The PDK used here is ASAP7 with modified .lib files: the timing, capacitance and power values were changed, while the .lef, .gds and wire RC files are unchanged. All results below are for the modified .lib, and differ from what the original PDK gives.

File: config.mk
export PLATFORM = asap7
export DESIGN_NAME = if_id_hazard_ctrl
export DESIGN_NICKNAME = d
export VERILOG_FILES = /design/src/rtl/if_id_hazard_ctrl.sv
export SDC_FILE = /design/constraint.sdc
export NUM_CORES = 1
export LEC_CHECK = 0
export BUFFER_PORTS_ARGS = -buffer_cell BUFx2_ASAP7_75t_R
export CAP_MARGIN = 10
export CORE_ASPECT_RATIO = 1.5
export CORE_UTILIZATION = 49
export CORNER = WC
export CTS_BUF_LIST = BUFx8_ASAP7_75t_R BUFx16f_ASAP7_75t_R
export DETAILED_ROUTE_END_ITERATION = 6
export PLACE_DENSITY = 0.88
export SLEW_MARGIN = 10
export SYNTH_ARGS = -nofsm -noshare
export SYNTH_HDL_FRONTEND = slang
export SYNTH_SLANG_ARGS = --single-unit
export WC_NLDM_LIB_FILES = /design/modified/asap7sc7p5t_AO_RVT_SS_nldm_211120.lib /design/modified/asap7sc7p5t_INVBUF_RVT_SS_nldm_220122.lib /design/modified/asap7sc7p5t_OA_RVT_SS_nldm_211120.lib /design/modified/asap7sc7p5t_SIMPLE_RVT_SS_nldm_211120.lib /design/modified/asap7sc7p5t_SEQ_RVT_SS_nldm_220123.lib
File: constraint.sdc
# times in ps, capacitances in fF
create_clock -name clk -period 620 [get_ports clk]
set_clock_uncertainty 5 [all_clocks]
set_input_delay 124 -clock clk [delete_from_list [all_inputs] [get_ports clk]]
set_output_delay 124 -clock clk [all_outputs]
set_load 2 [all_outputs]
File: src/rtl/if_id_hazard_ctrl.sv
// ---------------------------------------------------------------------------
// if_id_hazard_ctrl
//
// Front-end hazard and sequencing controller for the 32-bit PA-RISC pipeline.
// Produces the PC / IF/ID load enables, the IF/ID synchronous flush, the ID/EX
// bubble request and the whole-pipe freeze. It resolves three event kinds, in
// priority order:
//   1. mem_busy      - the whole pipe holds (MEM_WAIT), with a timeout flag
//   2. branch_taken  - IF/ID is flushed and ID/EX bubbled for FLUSH_CYCLES
//   3. load_use      - one-cycle PC/IF/ID stall with an ID/EX bubble
// A saturating counter records every cycle the front end is not advancing.
//
// Optional feature (compile-time macro DELAY_SLOT_EN):
//   defined   - the delay-slot instruction sitting in ID during the branch
//               cycle proceeds unless branch_nullify=1 (ID_EX_nop follows
//               branch_nullify in that cycle only).
//   undefined - branch_nullify is ignored; every flush cycle bubbles ID/EX.
//
// Parameters:
//   FLUSH_CYCLES  cycles the flush/bubble is held after a taken branch (1..7)
//   MEM_TIMEOUT   consecutive mem_busy cycles before mem_timeout (1..255)
//   STALL_CNT_W   width of stall_count
//
// Ports:
//   clk            in   clock, rising edge
//   Reset          in   synchronous active-high reset
//   ID_rs1/ID_rs2  in   source registers of the instruction in ID
//   ID_rs1_used    in   ID instruction reads ID_rs1
//   ID_rs2_used    in   ID instruction reads ID_rs2
//   EX_load        in   instruction in EX is a load
//   EX_rd          in   destination register of the instruction in EX
//   branch_taken   in   branch resolved taken in EX this cycle
//   branch_nullify in   branch nullifies its delay slot (DELAY_SLOT_EN only)
//   mem_busy       in   data memory not ready
//   PC_LE          out  PC load enable
//   IF_ID_LE       out  IF/ID load enable
//   IF_ID_flush    out  IF/ID synchronous clear
//   ID_EX_nop      out  force ID/EX control to NOP
//   pipe_freeze    out  hold ID/EX, EX/MEM and MEM/WB
//   state          out  RUN=0, FLUSH=1, MEM_WAIT=2
//   stall_count    out  saturating count of non-advancing cycles
//   mem_timeout    out  sticky memory-wait timeout flag
// ---------------------------------------------------------------------------
module if_id_hazard_ctrl #(
  parameter int unsigned FLUSH_CYCLES = 1,
  parameter int unsigned MEM_TIMEOUT  = 15,
  parameter int unsigned STALL_CNT_W  = 16
) (
  input  logic                   clk,
  input  logic                   Reset,
  input  logic [4:0]             ID_rs1,
  input  logic [4:0]             ID_rs2,
  input  logic                   ID_rs1_used,
  input  logic                   ID_rs2_used,
  input  logic                   EX_load,
  input  logic [4:0]             EX_rd,
  input  logic                   branch_taken,
  input  logic                   branch_nullify,
  input  logic                   mem_busy,
  output logic                   PC_LE,
  output logic                   IF_ID_LE,
  output logic                   IF_ID_flush,
  output logic                   ID_EX_nop,
  output logic                   pipe_freeze,
  output logic [1:0]             state,
  output logic [STALL_CNT_W-1:0] stall_count,
  output logic                   mem_timeout
);

  typedef enum logic [1:0] {
    ST_RUN      = 2'd0,
    ST_FLUSH    = 2'd1,
    ST_MEM_WAIT = 2'd2
  } state_e;

  // The flush counter holds the number of flush cycles still to come after
  // the current one, so a branch loads FLUSH_CYCLES-1.
  localparam logic [2:0]             FLUSH_RELOAD = 3'(FLUSH_CYCLES - 1);
  localparam bit                     MULTI_FLUSH  = (FLUSH_CYCLES > 1);
  localparam logic [7:0]             TIMEOUT_VAL  = 8'(MEM_TIMEOUT);
  localparam logic [7:0]             WAIT_MAX     = 8'hFF;
  localparam logic [STALL_CNT_W-1:0] STALL_MAX    = {STALL_CNT_W{1'b1}};
  localparam logic [STALL_CNT_W-1:0] STALL_ONE    = {{(STALL_CNT_W-1){1'b0}}, 1'b1};

  state_e                   state_q,       state_d;
  state_e                   ret_state_q,   ret_state_d;
  logic [2:0]               flush_cnt_q,   flush_cnt_d;
  logic [7:0]               wait_cnt_q,    wait_cnt_d;
  logic [STALL_CNT_W-1:0]   stall_cnt_q,   stall_cnt_d;
  logic                     mem_timeout_q, mem_timeout_d;

  logic   load_use;
  state_e eff_state;

`ifndef DELAY_SLOT_EN
  // branch_nullify only matters when the delay slot is honoured.
  logic unused_branch_nullify;
  assign unused_branch_nullify = branch_nullify;
`endif

  // Load-use hazard detection; r0 is hard-wired to zero and never conflicts.
  always_comb begin
    load_use = 1'b0;
    if (EX_load && (EX_rd != 5'd0)) begin
      load_use = (ID_rs1_used && (ID_rs1 == EX_rd)) ||
                 (ID_rs2_used && (ID_rs2 == EX_rd));
    end else begin
      load_use = 1'b0;
    end
  end

  // State whose rules govern this cycle: after a memory wait the controller
  // behaves as the state it was interrupted in.
  always_comb begin
    eff_state = ST_RUN;
    case (state_q)
      ST_RUN:      eff_state = ST_RUN;
      ST_FLUSH:    eff_state = ST_FLUSH;
      ST_MEM_WAIT: begin
        if (ret_state_q == ST_FLUSH) begin
          eff_state = ST_FLUSH;
        end else begin
          eff_state = ST_RUN;
        end
      end
      default:     eff_state = ST_RUN;
    endcase
  end

  // Main sequencing: pipeline control outputs and next FSM state.
  always_comb begin
    PC_LE       = 1'b1;
    IF_ID_LE    = 1'b1;
    IF_ID_flush = 1'b0;
    ID_EX_nop   = 1'b0;
    pipe_freeze = 1'b0;
    state_d     = state_q;
    ret_state_d = ret_state_q;
    flush_cnt_d = flush_cnt_q;

    if (Reset) begin
      PC_LE       = 1'b0;
      IF_ID_LE    = 1'b0;
      IF_ID_flush = 1'b1;
      ID_EX_nop   = 1'b1;
      state_d     = ST_RUN;
      ret_state_d = ST_RUN;
      flush_cnt_d = 3'd0;
    end else if (mem_busy) begin
      // Full hold; the interrupted state and flush progress are kept.
      PC_LE       = 1'b0;
      IF_ID_LE    = 1'b0;
      pipe_freeze = 1'b1;
      state_d     = ST_MEM_WAIT;
      ret_state_d = eff_state;
    end else if (branch_taken) begin
      IF_ID_flush = 1'b1;
`ifdef DELAY_SLOT_EN
      ID_EX_nop   = branch_nullify;
`else
      ID_EX_nop   = 1'b1;
`endif
      flush_cnt_d = FLUSH_RELOAD;
      if (MULTI_FLUSH) begin
        state_d = ST_FLUSH;
      end else begin
        state_d = ST_RUN;
      end
    end else begin
      case (eff_state)
        ST_FLUSH: begin
          // load_use is irrelevant here: the ID instruction is being squashed.
          IF_ID_flush = 1'b1;
          ID_EX_nop   = 1'b1;
          if (flush_cnt_q != 3'd0) begin
            flush_cnt_d = flush_cnt_q - 3'd1;
          end else begin
            flush_cnt_d = 3'd0;
          end
          if (flush_cnt_q <= 3'd1) begin
            state_d = ST_RUN;
          end else begin
            state_d = ST_FLUSH;
          end
        end
        ST_RUN: begin
          if (load_use) begin
            PC_LE     = 1'b0;
            IF_ID_LE  = 1'b0;
            ID_EX_nop = 1'b1;
          end else begin
            PC_LE     = 1'b1;
            IF_ID_LE  = 1'b1;
          end
          state_d = ST_RUN;
        end
        default: begin
          state_d = ST_RUN;
        end
      endcase
    end
  end

  // Consecutive mem_busy counter (saturating) and sticky timeout flag.
  always_comb begin
    wait_cnt_d    = wait_cnt_q;
    mem_timeout_d = mem_timeout_q;
    if (Reset) begin
      wait_cnt_d    = 8'd0;
      mem_timeout_d = 1'b0;
    end else if (mem_busy) begin
      if (wait_cnt_q != WAIT_MAX) begin
        wait_cnt_d = wait_cnt_q + 8'd1;
      end else begin
        wait_cnt_d = WAIT_MAX;
      end
      if (wait_cnt_q == TIMEOUT_VAL) begin
        mem_timeout_d = 1'b1;
      end else begin
        mem_timeout_d = mem_timeout_q;
      end
    end else begin
      wait_cnt_d    = 8'd0;
      mem_timeout_d = mem_timeout_q;
    end
  end

  // Saturating count of cycles in which the front end does not advance.
  always_comb begin
    stall_cnt_d = stall_cnt_q;
    if (Reset) begin
      stall_cnt_d = {STALL_CNT_W{1'b0}};
    end else if ((!PC_LE || pipe_freeze) && (stall_cnt_q != STALL_MAX)) begin
      stall_cnt_d = stall_cnt_q + STALL_ONE;
    end else begin
      stall_cnt_d = stall_cnt_q;
    end
  end

  // State register; all reset handling is folded into the _d logic.
  always_ff @(posedge clk) begin
    state_q       <= state_d;
    ret_state_q   <= ret_state_d;
    flush_cnt_q   <= flush_cnt_d;
    wait_cnt_q    <= wait_cnt_d;
    stall_cnt_q   <= stall_cnt_d;
    mem_timeout_q <= mem_timeout_d;
  end

  assign state       = state_q;
  assign stall_count = stall_cnt_q;
  assign mem_timeout = mem_timeout_q;

endmodule
File: asap7_excerpts/config.mk
# From asap7/config.mk (excerpt)
# A value set with ?= is a default, which the design's own settings replace.
export DONT_USE_CELLS          = *x1p*_ASAP7* *xp*_ASAP7*
export DONT_USE_CELLS          += SDF* ICG*
export IO_PLACER_H             ?= M4
export IO_PLACER_V             ?= M5
export MIN_ROUTING_LAYER       ?= M2
export MIN_CLK_ROUTING_LAYER   ?= M4
export MAX_ROUTING_LAYER       ?= M7
File: asap7_excerpts/tech.lef
# From asap7/lef/asap7_tech_1x_201209.lef (excerpt)
LAYER M2
  TYPE ROUTING ;
  DIRECTION HORIZONTAL ;
  WIDTH 0.018 ;
  PITCH 0.045 0.036 ;
END M2
LAYER M3
  TYPE ROUTING ;
  DIRECTION VERTICAL ;
  PITCH 0.036 ;
  WIDTH 0.018 ;
END M3
LAYER M4
  TYPE ROUTING ;
  DIRECTION HORIZONTAL ;
  PITCH 0.048 ;
  WIDTH 0.024 ;
END M4
LAYER M5
  TYPE ROUTING ;
  DIRECTION VERTICAL ;
  PITCH 0.048 ;
  WIDTH 0.024 ;
END M5
LAYER M6
  TYPE ROUTING ;
  DIRECTION HORIZONTAL ;
  PITCH 0.064 ;
  WIDTH 0.032 ;
END M6
LAYER M7
  TYPE ROUTING ;
  DIRECTION VERTICAL ;
  PITCH 0.064 ;
  WIDTH 0.032 ;
  TYPE ROUTING ;
  DIRECTION VERTICAL ;
END M7
# From asap7/lef/asap7sc7p5t_28_R_1x_220121a.lef (excerpt)
SITE asap7sc7p5t
  CLASS CORE ;
  SIZE 0.054 BY 0.270 ;
END asap7sc7p5t
File: asap7_excerpts/setRC.tcl
# From asap7/setRC.tcl (excerpt)
# kohm/um and fF/um, for estimates until the routed wires are extracted.
set_layer_rc -layer M2 -resistance 4.62311E-02 -capacitance 1.84542E-01
set_layer_rc -layer M3 -resistance 3.63251E-02 -capacitance 1.53955E-01
set_layer_rc -layer M4 -resistance 2.03083E-02 -capacitance 1.89434E-01
set_layer_rc -layer M5 -resistance 1.93005E-02 -capacitance 1.71593E-01
set_layer_rc -layer M6 -resistance 1.18619E-02 -capacitance 1.76146E-01
set_layer_rc -layer M7 -resistance 1.25311E-02 -capacitance 1.47030E-01
set_wire_rc -signal -resistance 3.23151E-02 -capacitance 1.73323E-01
set_wire_rc -clock -resistance 5.13971E-02 -capacitance 1.44549E-01
File: asap7_excerpts/modified/cells.lib
/* modified .lib (not the original values) */
/* An excerpt, not the whole library; the values are the modified ones that the flow read. Cells:
   for some kinds of gate, the type with the most total area after synthesis. It also covers part of
   the worst setup path after synthesis. Some of that path's arcs have their delay table, with only
   the index points near the path's slews and loads. Of an arc's conditions, only those that set its
   delay on the path are kept. Further tables are examples, with their first few index points only.
   Units and nominal conditions, the same in each file, are given once. Other cells, attributes and
   tables are omitted. */
/* /design/modified/asap7sc7p5t_AO_RVT_SS_nldm_211120.lib (modified) */
library (asap7sc7p5t_AO_RVT_SS_nldm_211120) {
  delay_model : table_lookup;
  capacitive_load_unit (1,ff);
  leakage_power_unit : "1pW";
  time_unit : "1ps";
  voltage_unit : "1V";
  nom_voltage : 0.63;
  lu_table_template (delay_template_7x7_x1) {
    variable_1 : input_net_transition;
    variable_2 : total_output_net_capacitance;
  }
  cell (AO21x1_ASAP7_75t_R) {
    area : 0.08748;
    leakage_power () {
      value : 1260.5;
    }
    pin (Y) {
      direction : output;
      function : "(A1 * A2) + (B)";
      timing () {
        related_pin : "A1";
        timing_sense : positive_unate;
        timing_type : combinational;
        cell_fall (delay_template_7x7_x1) {
          index_1 ("40, 80");
          index_2 ("1.44, 2.88");
          values ( \
            "73.5615, 86.6775", \
            "88.5383, 101.991" \
          );
        }
      }
    }
    pin (A1) {
      direction : input;
      capacitance : 0.473346;
    }
    pin (A2) {
      direction : input;
      capacitance : 0.485992;
    }
    pin (B) {
      direction : input;
      capacitance : 0.48681;
    }
  }
  cell (AO32x2_ASAP7_75t_R) {
    area : 0.13122;
    pin (Y) {
      direction : output;
      function : "(A1 * A2 * A3) + (B1 * B2)";
      timing () {
        related_pin : "B2";
        timing_sense : positive_unate;
        timing_type : combinational;
        when : "(A1 * A2 * !A3 * B1)";
        cell_fall (delay_template_7x7_x1) {
          index_1 ("10, 20");
          index_2 ("1.44, 2.88");
          values ( \
            "91.7316, 102.155", \
            "96.4285, 106.836" \
          );
        }
      }
    }
    pin (A1) {
      direction : input;
      capacitance : 0.43535;
    }
    pin (A2) {
      direction : input;
      capacitance : 0.352641;
    }
    pin (A3) {
      direction : input;
      capacitance : 0.396101;
    }
    pin (B1) {
      direction : input;
      capacitance : 0.383613;
    }
    pin (B2) {
      direction : input;
      capacitance : 0.343445;
    }
  }
}
/* /design/modified/asap7sc7p5t_INVBUF_RVT_SS_nldm_220122.lib (modified) */
library (asap7sc7p5t_INVBUF_RVT_SS_nldm_211120) {
  lu_table_template (delay_template_7x7_x1) {
    variable_1 : input_net_transition;
    variable_2 : total_output_net_capacitance;
  }
  power_lut_template (power_template_7x7_x1) {
    variable_1 : input_transition_time;
    variable_2 : total_output_net_capacitance;
  }
  cell (BUFx2_ASAP7_75t_R) {
    area : 0.0729;
    leakage_power () {
      value : 1357.85;
    }
    pin (Y) {
      direction : output;
      function : "A";
      timing () {
        related_pin : "A";
        timing_sense : positive_unate;
        timing_type : combinational;
        cell_rise (delay_template_7x7_x1) {
          index_1 ("10, 20, 40");
          index_2 ("1.44, 2.88, 5.76");
          values ( \
            "32.8803, 39.532, 51.4835", \
            "37.3712, 43.963, 56.0499", \
            "45.8775, 52.4949, 64.593" \
          );
        }
      }
      internal_power () {
        related_pin : "A";
        rise_power (power_template_7x7_x1) {
          index_1 ("5, 10");
          index_2 ("1.44, 2.88, 5.76");
          values ( \
            "0.134195, 0.140308, 0.145091", \
            "0.13234, 0.138248, 0.143082" \
          );
        }
      }
    }
    pin (A) {
      direction : input;
      capacitance : 0.511565;
    }
  }
  cell (INVx1_ASAP7_75t_R) {
    area : 0.04374;
    leakage_power () {
      value : 601.084;
    }
    pin (Y) {
      direction : output;
      function : "!A";
    }
    pin (A) {
      direction : input;
      capacitance : 0.491951;
    }
  }
  cell (INVx2_ASAP7_75t_R) {
    area : 0.05832;
    pin (Y) {
      direction : output;
      function : "!A";
      timing () {
        related_pin : "A";
        timing_sense : negative_unate;
        timing_type : combinational;
        cell_rise (delay_template_7x7_x1) {
          index_1 ("40, 80");
          index_2 ("2.88, 5.76, 11.52");
          values ( \
            "25.2616, 35.0796, 52.8665", \
            "33.8053, 47.6301, 67.838" \
          );
        }
      }
    }
    pin (A) {
      direction : input;
      capacitance : 0.942956;
    }
  }
}
/* /design/modified/asap7sc7p5t_OA_RVT_SS_nldm_211120.lib (modified) */
library (asap7sc7p5t_OA_RVT_SS_nldm_211120) {
  lu_table_template (delay_template_7x7_x1) {
    variable_1 : input_net_transition;
    variable_2 : total_output_net_capacitance;
  }
  cell (OA21x2_ASAP7_75t_R) {
    area : 0.10206;
    leakage_power () {
      value : 1322.71;
    }
    pin (Y) {
      direction : output;
      function : "(A1 * B) + (A2 * B)";
      timing () {
        related_pin : "A1";
        timing_sense : positive_unate;
        timing_type : combinational;
        cell_rise (delay_template_7x7_x1) {
          index_1 ("5, 10, 20");
          index_2 ("1.44, 2.88, 5.76");
          values ( \
            "28.6874, 34.1995, 43.8203", \
            "30.142, 35.6617, 45.2855", \
            "33.4217, 38.915, 48.5462" \
          );
        }
      }
    }
    pin (A1) {
      direction : input;
      capacitance : 0.395014;
    }
    pin (A2) {
      direction : input;
      capacitance : 0.418051;
    }
    pin (B) {
      direction : input;
      capacitance : 0.409338;
    }
  }
}
/* /design/modified/asap7sc7p5t_SIMPLE_RVT_SS_nldm_211120.lib (modified) */
library (asap7sc7p5t_SIMPLE_RVT_SS_nldm_211120) {
  lu_table_template (delay_template_7x7_x1) {
    variable_1 : input_net_transition;
    variable_2 : total_output_net_capacitance;
  }
  power_lut_template (power_template_7x7_x1) {
    variable_1 : input_transition_time;
    variable_2 : total_output_net_capacitance;
  }
  cell (AND2x2_ASAP7_75t_R) {
    area : 0.08748;
    leakage_power () {
      value : 2506.89;
    }
    pin (Y) {
      direction : output;
      function : "(A * B)";
      timing () {
        related_pin : "B";
        timing_sense : positive_unate;
        timing_type : combinational;
        cell_fall (delay_template_7x7_x1) {
          index_1 ("10, 20, 40");
          index_2 ("1.44, 2.88");
          values ( \
            "34.6534, 40.0621", \
            "38.7649, 44.1708", \
            "47.0463, 52.3532" \
          );
        }
      }
    }
    pin (A) {
      direction : input;
      capacitance : 0.438546;
    }
    pin (B) {
      direction : input;
      capacitance : 0.48058;
    }
  }
  cell (NAND2x1_ASAP7_75t_R) {
    area : 0.08748;
    leakage_power () {
      value : 642.537;
    }
    pin (Y) {
      direction : output;
      function : "(!A) + (!B)";
      timing () {
        related_pin : "A";
        timing_sense : negative_unate;
        timing_type : combinational;
        cell_rise (delay_template_7x7_x1) {
          index_1 ("5, 10, 20");
          index_2 ("0.72, 1.44, 2.88");
          values ( \
            "24.3049, 32.0116, 47.1004", \
            "26.9746, 34.7475, 49.8989", \
            "32.7187, 40.4445, 55.5964" \
          );
        }
      }
    }
    pin (A) {
      direction : input;
      capacitance : 0.924899;
    }
    pin (B) {
      direction : input;
      capacitance : 0.924444;
    }
  }
  cell (NOR2x1_ASAP7_75t_R) {
    area : 0.08748;
    leakage_power () {
      value : 1122.6;
    }
    pin (Y) {
      direction : output;
      function : "(!A * !B)";
      timing () {
        related_pin : "A";
        timing_sense : negative_unate;
        timing_type : combinational;
        cell_rise (delay_template_7x7_x1) {
          index_1 ("5, 10");
          index_2 ("0.72, 1.44");
          values ( \
            "15.897, 21.1981", \
            "17.7576, 23.098" \
          );
        }
      }
    }
    pin (A) {
      direction : input;
      capacitance : 0.714556;
    }
    pin (B) {
      direction : input;
      capacitance : 0.726297;
    }
  }
  cell (OR4x1_ASAP7_75t_R) {
    area : 0.10206;
    leakage_power () {
      value : 723.065;
    }
    pin (Y) {
      direction : output;
      function : "(A) + (B) + (C) + (D)";
      timing () {
        related_pin : "A";
        timing_sense : positive_unate;
        timing_type : combinational;
        cell_rise (delay_template_7x7_x1) {
          index_1 ("5, 10");
          index_2 ("0.72, 1.44");
          values ( \
            "25.3265, 31.7376", \
            "27.7885, 34.2008" \
          );
        }
      }
    }
    pin (A) {
      direction : input;
      capacitance : 0.47643;
    }
    pin (B) {
      direction : input;
      capacitance : 0.438497;
    }
    pin (C) {
      direction : input;
      capacitance : 0.435034;
    }
    pin (D) {
      direction : input;
      capacitance : 0.451454;
    }
  }
  cell (XNOR2x2_ASAP7_75t_R) {
    area : 0.16038;
    leakage_power () {
      value : 3083.16;
    }
    pin (Y) {
      direction : output;
      function : "(A * B) + (!A * !B)";
      timing () {
        related_pin : "B";
        timing_sense : negative_unate;
        timing_type : combinational;
        when : "!A";
        cell_fall (delay_template_7x7_x1) {
          index_1 ("5, 10");
          index_2 ("1.44, 2.88");
          values ( \
            "71.8309, 79.681", \
            "74.1045, 81.9577" \
          );
        }
      }
      internal_power () {
        related_pin : "B";
        when : "!A";
        rise_power (power_template_7x7_x1) {
          index_1 ("5, 10");
          index_2 ("1.44, 2.88, 5.76");
          values ( \
            "0.664199, 0.673675, 0.682848", \
            "0.658121, 0.667397, 0.676606" \
          );
        }
      }
    }
    pin (A) {
      direction : input;
      capacitance : 0.875125;
    }
    pin (B) {
      direction : input;
      capacitance : 0.833027;
    }
  }
}
/* /design/modified/asap7sc7p5t_SEQ_RVT_SS_nldm_220123.lib (modified) */
library (asap7sc7p5t_SEQ_RVT_SS_nldm_220123) {
  lu_table_template (delay_template_7x7) {
    variable_1 : input_net_transition;
    variable_2 : total_output_net_capacitance;
  }
  power_lut_template (passive_power_template_7x1) {
    variable_1 : input_transition_time;
  }
  cell (DFFHQNx1_ASAP7_75t_R) {
    area : 0.2916;
    leakage_power () {
      value : 3053.79;
    }
    pin (QN) {
      direction : output;
      function : "IQN";
      timing () {
        related_pin : "CLK";
        timing_sense : non_unate;
        timing_type : rising_edge;
        cell_rise (delay_template_7x7) {
          index_1 ("5, 10, 20");
          index_2 ("0.72, 1.44");
          values ( \
            "75.7829, 84.1882", \
            "77.7706, 86.1702", \
            "81.8188, 90.213" \
          );
        }
      }
    }
    pin (CLK) {
      direction : input;
      capacitance : 0.401974;
      internal_power () {
        when : "(!D * !QN)";
        fall_power (passive_power_template_7x1) {
          index_1 ("5, 10, 20");
          values ( \
            "0.758187, 0.754654, 0.747771" \
          );
        }
      }
    }
    pin (D) {
      direction : input;
      capacitance : 0.472253;
    }
    ff (IQN,IQNN) {
      clocked_on : "CLK";
      next_state : "!D";
    }
  }
}
Results with the modified .lib:
# == Word-level counts from Yosys, hierarchy flattened ==
# Cells that the tools add are included.
# classes
addsub,3
order_cmp,1
n_eq_ne,9
muxes,27
bitwise,2
reduce_logical,15
# op_table
cell,count
$mux 1,18
$add 16x1->16 const B,1
$ne 16x16->1 const B,1
$eq 5x5->1,2
$mux 3,3
$add 8x1->8 const B,1
$eq 8x4->1 const B,1
$mux 8,1
$ne 8x8->1 const B,1
$eq 2x1->1 const B,3
$mux 2,3
$reduce_bool 5->1,1
$logic_and 1x1->1,4
$pmux 1 s2,2
$reduce_and 2->1,2
$reduce_or 4->1,1
$le 3x1->1 const B,1
$reduce_bool 3->1,1
$sub 3x1->3 const B,1
$eq 2x2->1 const B,1
$logic_not 2->1,1
$logic_or 1x1->1,2
$not 1->1,2
$reduce_bool 2->1,1
other kinds (2),2
# word_totals
register_bits,32
in_bits,23
output_inout_bits,24
word_cells,64

# == Longest topological paths before layout ==
# logic_depth
depth_word,12
mapped_depth,8
mapped_depth_nobuf,7

# == Worst setup path after synthesis ==
# Ideal clock, no wire load.
# synth_timing
kind,input to output
startpoint,input ID_rs1[3]
endpoint,output PC_LE
arrival_time_ps,496.2
t_required_ps,491.0
setup_slack_ps,-5.2
stages,6
cell_sequence,XNOR2x2 > AND2x2 > AO32x2 > AO21x1 > INVx2 > BUFx2
# synth_between
elab_chain_cells,9
# synth_lines
item,line_no,text
start: declaration,51,"input logic [4:0] ID_rs1,"
$eq 5x5->1,105,load_use = (ID_rs1_used && (ID_rs1 == EX_rd)) ||
$logic_and 1x1->1,105,
$logic_or 1x1->1,105,
$mux 1,104,if (EX_load && (EX_rd != 5'd0)) begin
$mux 1 (5 in a row),n/a,
end: declaration,60,"output logic PC_LE,"
# Every way passes these cells.

# == Worst setup path after layout ==
# layout_timing
startpoint,input EX_rd[3]
endpoint,output IF_ID_LE
# layout_between
elab_chain_cells,9
# layout_lines
item,line_no,text
start: declaration,56,"input logic [4:0] EX_rd,"
"$eq 5x5->1, on equally long branches","105, 106",
"$logic_and 1x1->1, on equally long branches","105, 106",
$logic_or 1x1->1,105,
$mux 1 *,104,
$mux 1 *,187,if (load_use) begin
$mux 1 *,170,case (eff_state)
$mux 1 *,156,end else if (branch_taken) begin
$mux 1 *,149,end else if (mem_busy) begin
$mux 1 *,141,if (Reset) begin
end: declaration,61,"output logic IF_ID_LE,"
# Every way passes the cells marked *; elsewhere a longest branch is shown, timed or not.

# == Use of the excerpt's cells after synthesis ==
# synth_cell_usage
cell_type,count,area_um2
DFFHQNx1,31,9.040
XNOR2x2,11,1.764
BUFx2,17,1.239
INVx1,28,1.225
OA21x2,11,1.123
NOR2x1,11,0.962
AO21x1,10,0.875
AND2x2,9,0.787
OR4x1,7,0.714
NAND2x1,7,0.612
AO32x2,1,0.131
INVx2,2,0.117
other types (17),65,7.290
all cells,210,25.880

# == Cell delays on the worst setup path before layout ==
# Ideal clock, no wire load.
# synth_path_start
kind,input to output
input_arrival_ps,124.0
# synth_arcs
cell_type,pins,edges,input_slew_ps,fanout,load_cap_fF,cell_delay_ps,out_arrival_ps
XNOR2x2,B->Y,rise->fall,0.0,1,0.48,64.3,188.3
AND2x2,B->Y,fall->fall,19.8,1,0.34,34.6,222.9
AO32x2,B2->Y,fall->fall,11.8,5,2.80,102.4,325.3
AO21x1,A1->Y,fall->fall,50.3,4,2.79,89.8,415.1
INVx2,A->Y,fall->rise,58.3,5,3.76,32.8,447.8
BUFx2,A->Y,rise->rise,39.8,1,2.00,48.4,496.2
# synth_path_end
arrival_time_ps,496.2
t_required_ps,491.0
setup_slack_ps,-5.2

Results with the modified .lib:
==> impl_metrics.tcl <==
set metrics [dict create \
    critPathKind "in -> out" \
    start_util 0.509 \
    coreArea_um2 50.9 \
    internal-power_uw 118 \
    r2r_cells 6 \
    p_seq_frac 0.567 \
    critPathLaunchType "input pin" \
    pre_cts_slack_ps -38.0 \
    clkTransAtPathRegs_ps 26 \
    root_buffer "BUFx8" \
    peakVddDrop_mv 2.91 \
    grt_pass1_wl_um 814 \
    synth_top_area_cell "DFFHQNx1" \
    min_period_over_period 1.01 \
    ff_latch_area_um2 9.04 \
    min_from "Reset" \
    clk_latency_ps 84 \
    whs_ps 78.5 \
    worstHoldPathType "in -> reg" \
    cp_max_fo 5 \
    slew_violations 0 \
    dp_hpwl_um 397 \
    numClockSinks 31 \
    portBuffers 45 \
    vias_per_cell 5.93 \
    failed_checks "setup timing" \
    syn_inst 210 \
    fin_ws_ps -6.28 \
    slew_headroom 0.584 \
    cts_tree "done" \
    io_pins 47 \
    multiInputGateArea_um2 14.1 \
    wirelength_um 522 \
    grt-ovfl-total 0 \
    area_delta_synth_final_pct 30.3 \
    combPwrFrac 0.131 \
    cp.required_ps 491 \
    tightestPinTransition_ps 133 \
    synth_top_area_frac 0.349 \
    fillers 251 \
    clockPowerShare 0.302 \
    synth_most_common_cell "DFFHQNx1" \
    ys_ff_latch 31 \
    ys_seq_area_frac 0.349 \
    fp.dieW_um 7.93 \
    timing.rr.start "stall_count[3]$_SDFFE_PP0P_" \
    rsz0062_at_grt "true" \
    synthesis.area_um2 25.9 \
    syn_nets 233 \
    wl_m2_um 149 \
    yosysWarnings 1 \
    wl_m4_um 39 \
    tns_ps -12.5 \
    cts_buffers 5 \
    power_density_mw_per_mm2 4200 \
    worstSetupStartpoint "EX_rd[3]" \
    gp_congestion 0.542 \
    rows 32 \
    grt_pass1_vias 2050 \
    ys_types 29 \
    grt_max_degree 13 \
    synthTopCellsByCount "DFFHQNx1 (31), INVx1 (28), BUFx2 (17)" \
    rrSetupSlack_ps 20 \
    status "complete, but fails checks" \
    drc 0 \
    drtIter0Drc 45 \
    maxCapViolCount 0 \
    die_area_um2 86.5 \
    critPathCapture "IF_ID_LE" \
    setup_violations 2 \
    async_flop_share 0 \
    synth_area_leaders "DFFHQNx1 (35%), XNOR2x2 (6.8%), BUFx2 (4.8%), INVx1 (4.7%), OA21x2 (4.3%)" \
    m3WireLength_um 285 \
    p_switching_uw 23.0 \
    r2r_end "stall_count[1]$_SDFFE_PP0P_" \
    max_freq_ghz 1.60 \
    htree_levels 2 \
    diodes 0 \
    layout.nets 291 \
    die_y_um 10.9 \
    utilization 0.663 \
    final_layout_size_suffix_gt1_frac 0.509 \
    netSwitchingFraction 0.162 \
    dr.pass1.iters 2 \
    syn_avg_cell_area_um2 0.123 \
    endpoint_kind "output pin" \
    hold_violations 0 \
    cp.arrival_ps 497 \
    gr-usage-all-layers 0.0750 \
    clockBufferDepth 2 \
    period_needed_ps 626 \
    num_vias 1975 \
    ys.flop_type "DFFHQNx1" \
    ant_nets 0 \
    p_leak_uw 0.361 \
    wire_per_inst_um 1.57 \
]
timing repair:
action,4_1_cts,5_1_grt
hold buffers,0,0
gates resized for setup,27,9
setup endpoints to repair,3,8
pin swaps,12,11
setup buffers,1,2
gates cloned,0,1
final cells by class:
| class | instances | share of cell area |
|---|---|---|
| Clock buffer | 6 | 0.0311 |
| Clock inverter | 2 | 0.00432 |
| Inverter | 30 | 0.0398 |
| Multi-Input combinational cell | 131 | 0.419 |
| Sequential cell | 31 | 0.268 |
| Tap cell | 64 | 0.0553 |
| Timing Repair Buffer | 69 | 0.183 |
cells by family (layout without fill, tap and decap cells):
group | after synthesis | in the layout | synth area share
AND/OR/NAND/NOR | 69 | 69 | 0.250
buffers and inverters | 49 | 107 | 0.109
AO/OA/AOI/OAI | 47 | 48 | 0.205
flip-flops | 31 | 31 | 0.349
XOR/XNOR | 14 | 14 | 0.0868
worst max-delay path: stages:
cell and delay [ps]:
BUFx12f 22, XNOR2x2 71, AND2x2 36, AO32x2 99, AO21x1 74, INVx2 30, BUFx6f 39
state kept, by name, summed over array words and instances, names as in the netlist:
name	flops
mem_timeout	1
wait_cnt_q	8
stall_count	16
flush_cnt_q	3
ret_state_q	1
state	2
through the flow:
stage	power, uW	std cells	cell area [um2]
final	142	333	33.7
after global routing	144	333	33.7
after CTS	141	330	33.1
after detailed placement	99.4	321	31.1
after global placement	99.2	321	31.1
after floorplan	95.6	210	25.9
power groups by stage:
stage | clock (uW) | combinational, uW | sequential, uW
floorplan | 0 | 12.3 | 83.2
global placement | 0 | 16.2 | 83.1
CTS | 42.9 | 17.7 | 80.3
global route | 44.3 | 19.2 | 80.3
finish | 42.8 | 18.6 | 80.3
detailed placement | 0 | 16.4 | 83.1
how the worst min path moves through the flow:
| stage | end | slack (ps) | depth (start not counted) |
|---|---|---|---|
| 2_1_floorplan | flush_cnt_q[1]$_SDFFE_PP0P_ | 87 | 1 |
| 3_3_place_gp | flush_cnt_q[1]$_SDFFE_PP0P_ | 93 | 1 |
| 3_5_place_dp | flush_cnt_q[1]$_SDFFE_PP0P_ | 92 | 1 |
| 4_1_cts | mem_timeout$_SDFFE_PP0P_ | 78 | 2 |
| 5_1_grt | mem_timeout$_SDFFE_PP0P_ | 80 | 2 |
| 6_report | mem_timeout$_SDFFE_PP0P_ | 78 | 2 |
routing by layer:
| metal | vias up | share of wire | GRT usage |
|---|---|---|---|
| M1 | 819 | - | - |
| M2 | 1014 | 0.29 | 0.117 |
| M3 | 100 | 0.55 | 0.165 |
| M4 | 42 | 0.075 | 0.0291 |
| M5 | 0 | 0.090 | 0.0510 |
| M6 | 0 | 0 | 0 |
| M7 | - | 0 | 0 |
cell usage in the layout (no fill, tap or decap), types with 7 or more instances in the layout:
master / Yosys / final
OA211x2: 8 / 8
OA21x2: 11 / 11
OR3x1: 8 / 8
AND3x1: 8 / 8
NOR2x1: 11 / 11
XNOR2x2: 11 / 11
DFFHQNx1: 31 / 31
AND2x2: 9 / 9
NAND2x1: 7 / 7
AO21x1: 10 / 11
INVx1: 28 / 28
OR4x1: 7 / 7
BUFx2: 17 / 53
(Power assumes the default switching activity.)
